===== config.mk =====
export PLATFORM = asap7
export DESIGN_NAME = fetch_unit
export DESIGN_NICKNAME = d
export VERILOG_FILES = /design/src/rtl/cpu_pkg.sv /design/src/rtl/fetch_fifo.sv /design/src/rtl/fetch_unit.sv
export SDC_FILE = /design/constraint.sdc
export NUM_CORES = 1
export LEC_CHECK = 0
export BUFFER_PORTS_ARGS = -buffer_cell BUFx2_ASAP7_75t_R
export CORE_ASPECT_RATIO = 1.2
export CORE_UTILIZATION = 57
export CORNER = BC
export CTS_CLUSTER_SIZE = 40
export DETAILED_ROUTE_END_ITERATION = 16
export HOLD_SLACK_MARGIN = 5.0
export PLACE_DENSITY = 0.81
export SYNTH_ARGS = -nofsm -noshare
export SYNTH_HDL_FRONTEND = slang
export SYNTH_SLANG_ARGS = --single-unit
export TNS_END_PERCENT = 100

===== constraint.sdc =====
# times in ps, capacitances in fF
create_clock -name clk -period 560 [get_ports clk]
set_clock_uncertainty 20 [all_clocks]
set_input_delay 112 -clock clk [delete_from_list [all_inputs] [get_ports clk]]
set_output_delay 112 -clock clk [all_outputs]
set_load 0.5 [all_outputs]

===== src/rtl/cpu_pkg.sv =====
// Shared CPU definitions for the fetch path.
// Contents:
//   ROM_BYTES, WORD_BYTES, MAX_ADDR : instruction ROM geometry
//   fetch_state_t                   : fetch FSM states {IDLE, RUN, FAULT}
//   fetch_entry_t                   : one buffered word {data, pc}
//   addr_legal()                    : word-aligned and within the ROM
package cpu_pkg;

    localparam logic [31:0] ROM_BYTES  = 32'd1024;
    localparam logic [31:0] WORD_BYTES = 32'd4;
    // Last address at which a full word still fits in the ROM.
    localparam logic [31:0] MAX_ADDR   = ROM_BYTES - WORD_BYTES;

    typedef enum logic [1:0] {
        IDLE  = 2'd0,
        RUN   = 2'd1,
        FAULT = 2'd2
    } fetch_state_t;

    typedef struct packed {
        logic [31:0] data;
        logic [31:0] pc;
    } fetch_entry_t;

    function automatic logic addr_legal(input logic [31:0] addr, input logic [31:0] max_addr);
        return (addr[1:0] == 2'b00) && (addr <= max_addr);
    endfunction

endpackage


===== src/rtl/fetch_fifo.sv =====
// Instruction buffer between the ROM capture stage and decode.
// Ports:
//   clk, reset  : clock, asynchronous active-high reset
//   flush       : drop every entry; wins over push and pop in the same cycle
//   push        : write push_entry at the tail
//   push_entry  : {data, pc} to store
//   pop         : retire the head entry
//   head        : entry at the head (meaningful only when count != 0)
//   count       : number of stored entries, 0..DEPTH
module fetch_fifo
    import cpu_pkg::*;
#(
    parameter int unsigned DEPTH = 2
) (
    input  logic                     clk,
    input  logic                     reset,
    input  logic                     flush,
    input  logic                     push,
    input  fetch_entry_t             push_entry,
    input  logic                     pop,
    output fetch_entry_t             head,
    output logic [$clog2(DEPTH):0]   count
);

    localparam int unsigned PW = $clog2(DEPTH);
    localparam logic [PW:0] DEPTH_C = (PW + 1)'(DEPTH);

    fetch_entry_t  mem_q [DEPTH];
    logic [PW-1:0] wr_q;
    logic [PW-1:0] rd_q;
    logic [PW:0]   count_q;
    logic          do_push;
    logic          do_pop;

    // Guards make the buffer safe even if the caller misbehaves.
    assign do_pop  = pop && (count_q != '0);
    assign do_push = push && ((count_q != DEPTH_C) || do_pop);

    always_ff @(posedge clk or posedge reset) begin
        if (reset) begin
            for (int i = 0; i < int'(DEPTH); i++) begin
                mem_q[i] <= '0;
            end
            wr_q    <= '0;
            rd_q    <= '0;
            count_q <= '0;
        end else if (flush) begin
            wr_q    <= '0;
            rd_q    <= '0;
            count_q <= '0;
        end else begin
            if (do_push) begin
                mem_q[wr_q] <= push_entry;
                wr_q        <= wr_q + 1'b1;
            end
            if (do_pop) begin
                rd_q <= rd_q + 1'b1;
            end
            unique case ({do_push, do_pop})
                2'b10:   count_q <= count_q + 1'b1;
                2'b01:   count_q <= count_q - 1'b1;
                default: count_q <= count_q;
            endcase
        end
    end

    assign head  = mem_q[rd_q];
    assign count = count_q;

endmodule


===== src/rtl/fetch_unit.sv =====
// Instruction fetch: initiator side of the instruction ROM interface.
// Issues one word request per cycle, captures the ROM reply on the following
// edge into a small buffer and hands words to decode over valid/ready.
// Ports:
//   clk, reset               : clock, asynchronous active-high reset
//   start                    : pulse, leave IDLE and begin fetching
//   redirect_valid/_pc       : load a new pc and flush buffered/in-flight words
//   rom_addr, rom_enable     : registered ROM request
//   rom_data                 : ROM reply for the request presented this cycle
//   instr_valid/_data/_pc    : word offered to decode
//   instr_ready              : decode accepts the offered word
//   fault                    : sticky, illegal fetch address reached
//   busy                     : RUN with work in flight, buffered or issuable
module fetch_unit #(
    parameter logic [31:0] RESET_PC   = 32'd0,
    parameter logic [31:0] MAX_ADDR   = cpu_pkg::MAX_ADDR,
    parameter int unsigned FIFO_DEPTH = 2
) (
    input  logic        clk,
    input  logic        reset,
    input  logic        start,
    input  logic        redirect_valid,
    input  logic [31:0] redirect_pc,
    output logic [31:0] rom_addr,
    output logic        rom_enable,
    input  logic [31:0] rom_data,
    output logic        instr_valid,
    output logic [31:0] instr_data,
    output logic [31:0] instr_pc,
    input  logic        instr_ready,
    output logic        fault,
    output logic        busy
);

    import cpu_pkg::*;

    localparam int unsigned CW = $clog2(FIFO_DEPTH) + 1;

    fetch_state_t state_q, state_d;
    logic [31:0]  pc_q, pc_d;
    logic [31:0]  rom_addr_q, rom_addr_d;
    logic         rom_enable_q, rom_enable_d;

    logic [CW-1:0] fifo_count;
    fetch_entry_t  fifo_head;
    fetch_entry_t  capture;
    logic          flush;
    logic          pop;
    logic          pc_legal;
    logic [CW:0]   occupancy;
    logic          room;
    logic          issue;

    // A request issued last cycle is in flight exactly when rom_enable is high,
    // so the registered strobe doubles as the in-flight flag.
    assign flush    = redirect_valid && (state_q != FAULT);
    assign pop      = instr_valid && instr_ready && !flush;
    assign pc_legal = addr_legal(pc_q, MAX_ADDR);

    // Slots committed after this edge: stored + arriving - leaving.
    assign occupancy = {1'b0, fifo_count} + {{CW{1'b0}}, rom_enable_q} - {{CW{1'b0}}, pop};
    assign room      = occupancy < (CW + 1)'(FIFO_DEPTH);
    assign issue     = (state_q == RUN) && !redirect_valid && pc_legal && room;

    assign capture = '{data: rom_data, pc: rom_addr_q};

    fetch_fifo #(
        .DEPTH (FIFO_DEPTH)
    ) u_fifo (
        .clk        (clk),
        .reset      (reset),
        .flush      (flush),
        .push       (rom_enable_q),
        .push_entry (capture),
        .pop        (pop),
        .head       (fifo_head),
        .count      (fifo_count)
    );

    always_comb begin
        state_d      = state_q;
        pc_d         = pc_q;
        rom_addr_d   = rom_addr_q;
        rom_enable_d = 1'b0;
        unique case (state_q)
            IDLE: begin
                if (redirect_valid) begin
                    pc_d = redirect_pc;
                end
                if (start) begin
                    state_d = RUN;
                end
            end
            RUN: begin
                if (redirect_valid) begin
                    pc_d = redirect_pc;
                end else if (!pc_legal) begin
                    state_d = FAULT;
                end else if (issue) begin
                    rom_addr_d   = pc_q;
                    rom_enable_d = 1'b1;
                    pc_d         = pc_q + WORD_BYTES;
                end
            end
            FAULT: begin
                // Terminal until reset; buffered words still drain.
            end
            default: begin
                state_d = IDLE;
            end
        endcase
    end

    always_ff @(posedge clk or posedge reset) begin
        if (reset) begin
            state_q      <= IDLE;
            pc_q         <= RESET_PC;
            rom_addr_q   <= '0;
            rom_enable_q <= 1'b0;
        end else begin
            state_q      <= state_d;
            pc_q         <= pc_d;
            rom_addr_q   <= rom_addr_d;
            rom_enable_q <= rom_enable_d;
        end
    end

    assign rom_addr    = rom_addr_q;
    assign rom_enable  = rom_enable_q;
    assign instr_valid = (fifo_count != '0);
    // Zero when empty so stale buffer contents are never visible.
    assign instr_data  = instr_valid ? fifo_head.data : '0;
    assign instr_pc    = instr_valid ? fifo_head.pc : '0;
    assign fault       = (state_q == FAULT);
    assign busy        = (state_q == RUN) && (rom_enable_q || instr_valid || issue);

endmodule


==> summary.md <==
| Metric | Value |
|---|---|
| Result of the run | finished, final reports clean |
| Wire length of the first global-routing pass | 4590 um |
| Depth of the CTS H-tree | 4 |
| Startpoint types | flop |
| Tightest Hold Check Type | flop to flop |
| Maximum clock rate | 2.30 GHz |
| M3 WL post-DR | 1450 um |
| Global-route track usage on M2 | 24.8% |
| Worst-Margin Slew | 194 ps |
| Max clock buf depth | 2 |
| Largest driver fanout on the critical path | 41 |
| Post-CTS sizing | 0 |
| Share of the synthesized area in the top cell type | 51.6% |
| Initial Utilization | 58.0% |
| Worst hold slack | 21.1 ps |
| Critical path data required time | 428 ps |
| Clock latency of the later-clocked register in the worst-skew pair | 65 ps |
| Chip Height | 19.5 um |
| Placed cell area | 167 um2 |
| Worst endpoint data arrival time | 303 ps |
| Mapped Area | 146 um2 |
| Power per unit of standard cell area | 6570 mW/mm2 |
| Cell total after placement | 1415 |
| I/O pin count | 169 |
| Final cell count without fillers | 1447 |
| Setup bufs post-CTS | 0 |
| Worst supply voltage drop on vdd | 2.87 mV |
| Post-Syn Instances | 981 |
| Worst Hold Launch | pc_q[30]$_DFFE_PP0P_ |
| Worst setup path startpoint | u_fifo.count[0]$_DFFE_PP0P_ |
| Count of vias placed by the detailed router | 10074 |
| Antenna diodes | 0 |
| Number of global-route vias before repair | 9289 |
| M4 wirelength from detailed routing | 309 um |
| M3 Track Usage GR | 22.0% |
| Total of buffers placed on input and output ports | 168 |
| Library cells used by synthesis | 39 |
| Setup Viol. Count Final | 0 |
| M4 track demand over resource in global routing | 2.84% |
| Routed WL per cell | 1.97 um |
| Post-route design area | 173 um2 |
| Max_cap viols | 0 |
| Area of the core region | 252 um2 |
| Die area | 325 um2 |
| Final critical-path share of the clock period | 77.7% |
| Busiest metal layer after global routing | M2 |
| Number of clock sinks | 199 |
| Vias/cell | 6.96 |
| Cell types occupying the most area after synthesis | DFFASRHQNx1 (52%), NAND2x1 (11%), OA21x2 (10%) |
| P&R area growth vs syn | 18.2% |
| Post-route DRC | 0 |
| Share of final-layout standard cells stronger than drive strength 1 | 36.5% |
| CTS tree | done |
| Nets@finish | 1375 |
| GR Util All Layers | 10.7% |
| CTS clk-pin slew, worst paths | 15 ps |
| Final routed wirelength across all metal layers | 2850 um |
| Most used DFF post-synth | DFFASRHQNx1 |
| 1st-iter DRT viols | 253 |
| Number of iterations in the first detailed-routing pass | 4 |
| Avg Synthesized Cell Area | 0.149 um2 |
| Leading cell types in the layout, fill and taps excluded | DFFASRHQNx1 (199), TIEHIx1 (199), NAND2x1 (179) |
| Die width | 16.6 um |
| Number of flip-flops and latches in the synthesized netlist | 199 |
| Portion of the post-synthesis area used by sequential elements | 51.6% |
| Sort of element at the end of the critical path | output pin |
| Count of final max-slew check failures | 0 |
| Crit path time final | 435 ps |
| Estimated wirelength of the detail-placed design | 1910 um |
| Fill cells | 1371 |
| Endpoints failing hold | 0 |
| Leak pwr | 98.7 nW |
| Dominant cell type by area after synthesis | DFFASRHQNx1 |
| M2 WL | 992 um |
| Number of rows created at floorplan | 64 |
| Synthesis warning total | 1 |
| Worst slew slack as a fraction of its limit | 39.4% |
| GR Overflow Total | 0 |
| WS Path Type | flop to output pin |
| Final weighted congestion in routability-driven placement | 0.538 |
| FFs w/ async S/R, synth | 100% |
| Post-cts hold buffer count | 0 |
| RSZ-0062 raised after global routing | no |
| Maximum number of pins on one net before global-route repair | 82 |
| Worst flop-to-flop path startpoint | u_fifo.count[0]$_DFFE_PP0P_ |
| Number of buffers inserted during clock tree synthesis | 17 |
| Setup Total Neg Slack | 0 ps |
| Number of nets with antenna violations after routing | 0 |
| Clock Tree Root | BUFx4 |
## path summary, 6_finish.rpt
check	end	slack, ps	cells past startpoint
setup / recovery	instr_pc[8]	125	4
hold / removal	pc_q[30]$_DFFE_PP0P_	21	1
setup reg to reg	u_fifo.mem_q[80]$_DFFE_PP0P_	172	8
hold reg to reg	pc_q[30]$_DFFE_PP0P_	21	1
max in group asynchronous	u_fifo.mem_q[23]$_DFFE_PP0P_	343	3
min in group asynchronous	u_fifo.mem_q[37]$_DFFE_PP0P_	65	2
## cells in the mapped netlist, types with 3 or more instances
cell,n
OR4x1,10
NOR2x1,10
AO21x1,17
OAI22x1,8
AND3x1,6
AOI21x1,4
AND4x1,4
OA211x2,70
DFFASRHQNx1,199
OAI21x1,16
OA21x2,144
AND2x2,29
INVx1,113
AND5x1,3
OR5x1,4
BUFx2,68
OR3x1,42
OR2x2,12
NAND2x1,179
AOI22x1,18
## critical path: stages, from the launching register on
cell and delay [ps]:
DFFASRHQNx1 66, NAND2x1 72, BUFx3 48, OA211x2 30, BUFx2 13
## per-stage QoR
stage	setup WS, ps	util [%]	power (W)
after floorplan	51.7	-	0.000694
after global placement	142	66.1	0.000712
after detailed placement	139	66.1	0.000714
after CTS	121	68.6	0.00114
after global routing	105	68.6	0.00117
final	125	68.6	0.00114
## registers in the layout (all words and copies together) (netlist names)
name / cells
u_fifo.rd_q: 1
pc_q: 32
state_q: 2
u_fifo.count: 2
u_fifo.mem_q: 128
u_fifo.wr_q: 1
rom_addr: 32
rom_enable: 1
## cells by family after synthesis
| logic type | Yosys count | synth area share, % |
|---|---|---|
| flops | 199 | 51.6 |
| buf+inv | 187 | 7.39 |
| simple gates | 304 | 18.7 |
| other cells | 1 | 0.0299 |
| xor+xnor | 1 | 0.110 |
| compound gates | 289 | 22.2 |
## metal layers
metal,vias up,part of all wire [%]
M1,3720,-
M2,5590,35
M3,663,51
M4,101,11
M5,0,3.1
M6,0,0
M7,-,0
## where the power goes
part | total (W) | internal (W) | switching (W)
Clock | 0.000428 | 0.000214 | 0.000214
Sequential | 0.000509 | 0.000449 | 0.0000600
Combinational | 0.000198 | 0.0000828 | 0.000115
Total | 0.00114 | 0.000746 | 0.000389
## cell type report
type | count | area (um2) | share of cell area, %
Sequential cell | 199 | 75.4 | 43.6
Multi-Input combinational cell | 594 | 60.0 | 34.7
Timing Repair Buffer | 181 | 13.7 | 7.91
Tie cell | 199 | 8.70 | 5.04
Inverter | 114 | 5.03 | 2.91
Clock buffer | 20 | 3.95 | 2.29
Tap cell | 128 | 3.73 | 2.16
Clock inverter | 12 | 2.33 | 1.35
Power figures use the tool's default switching activity.
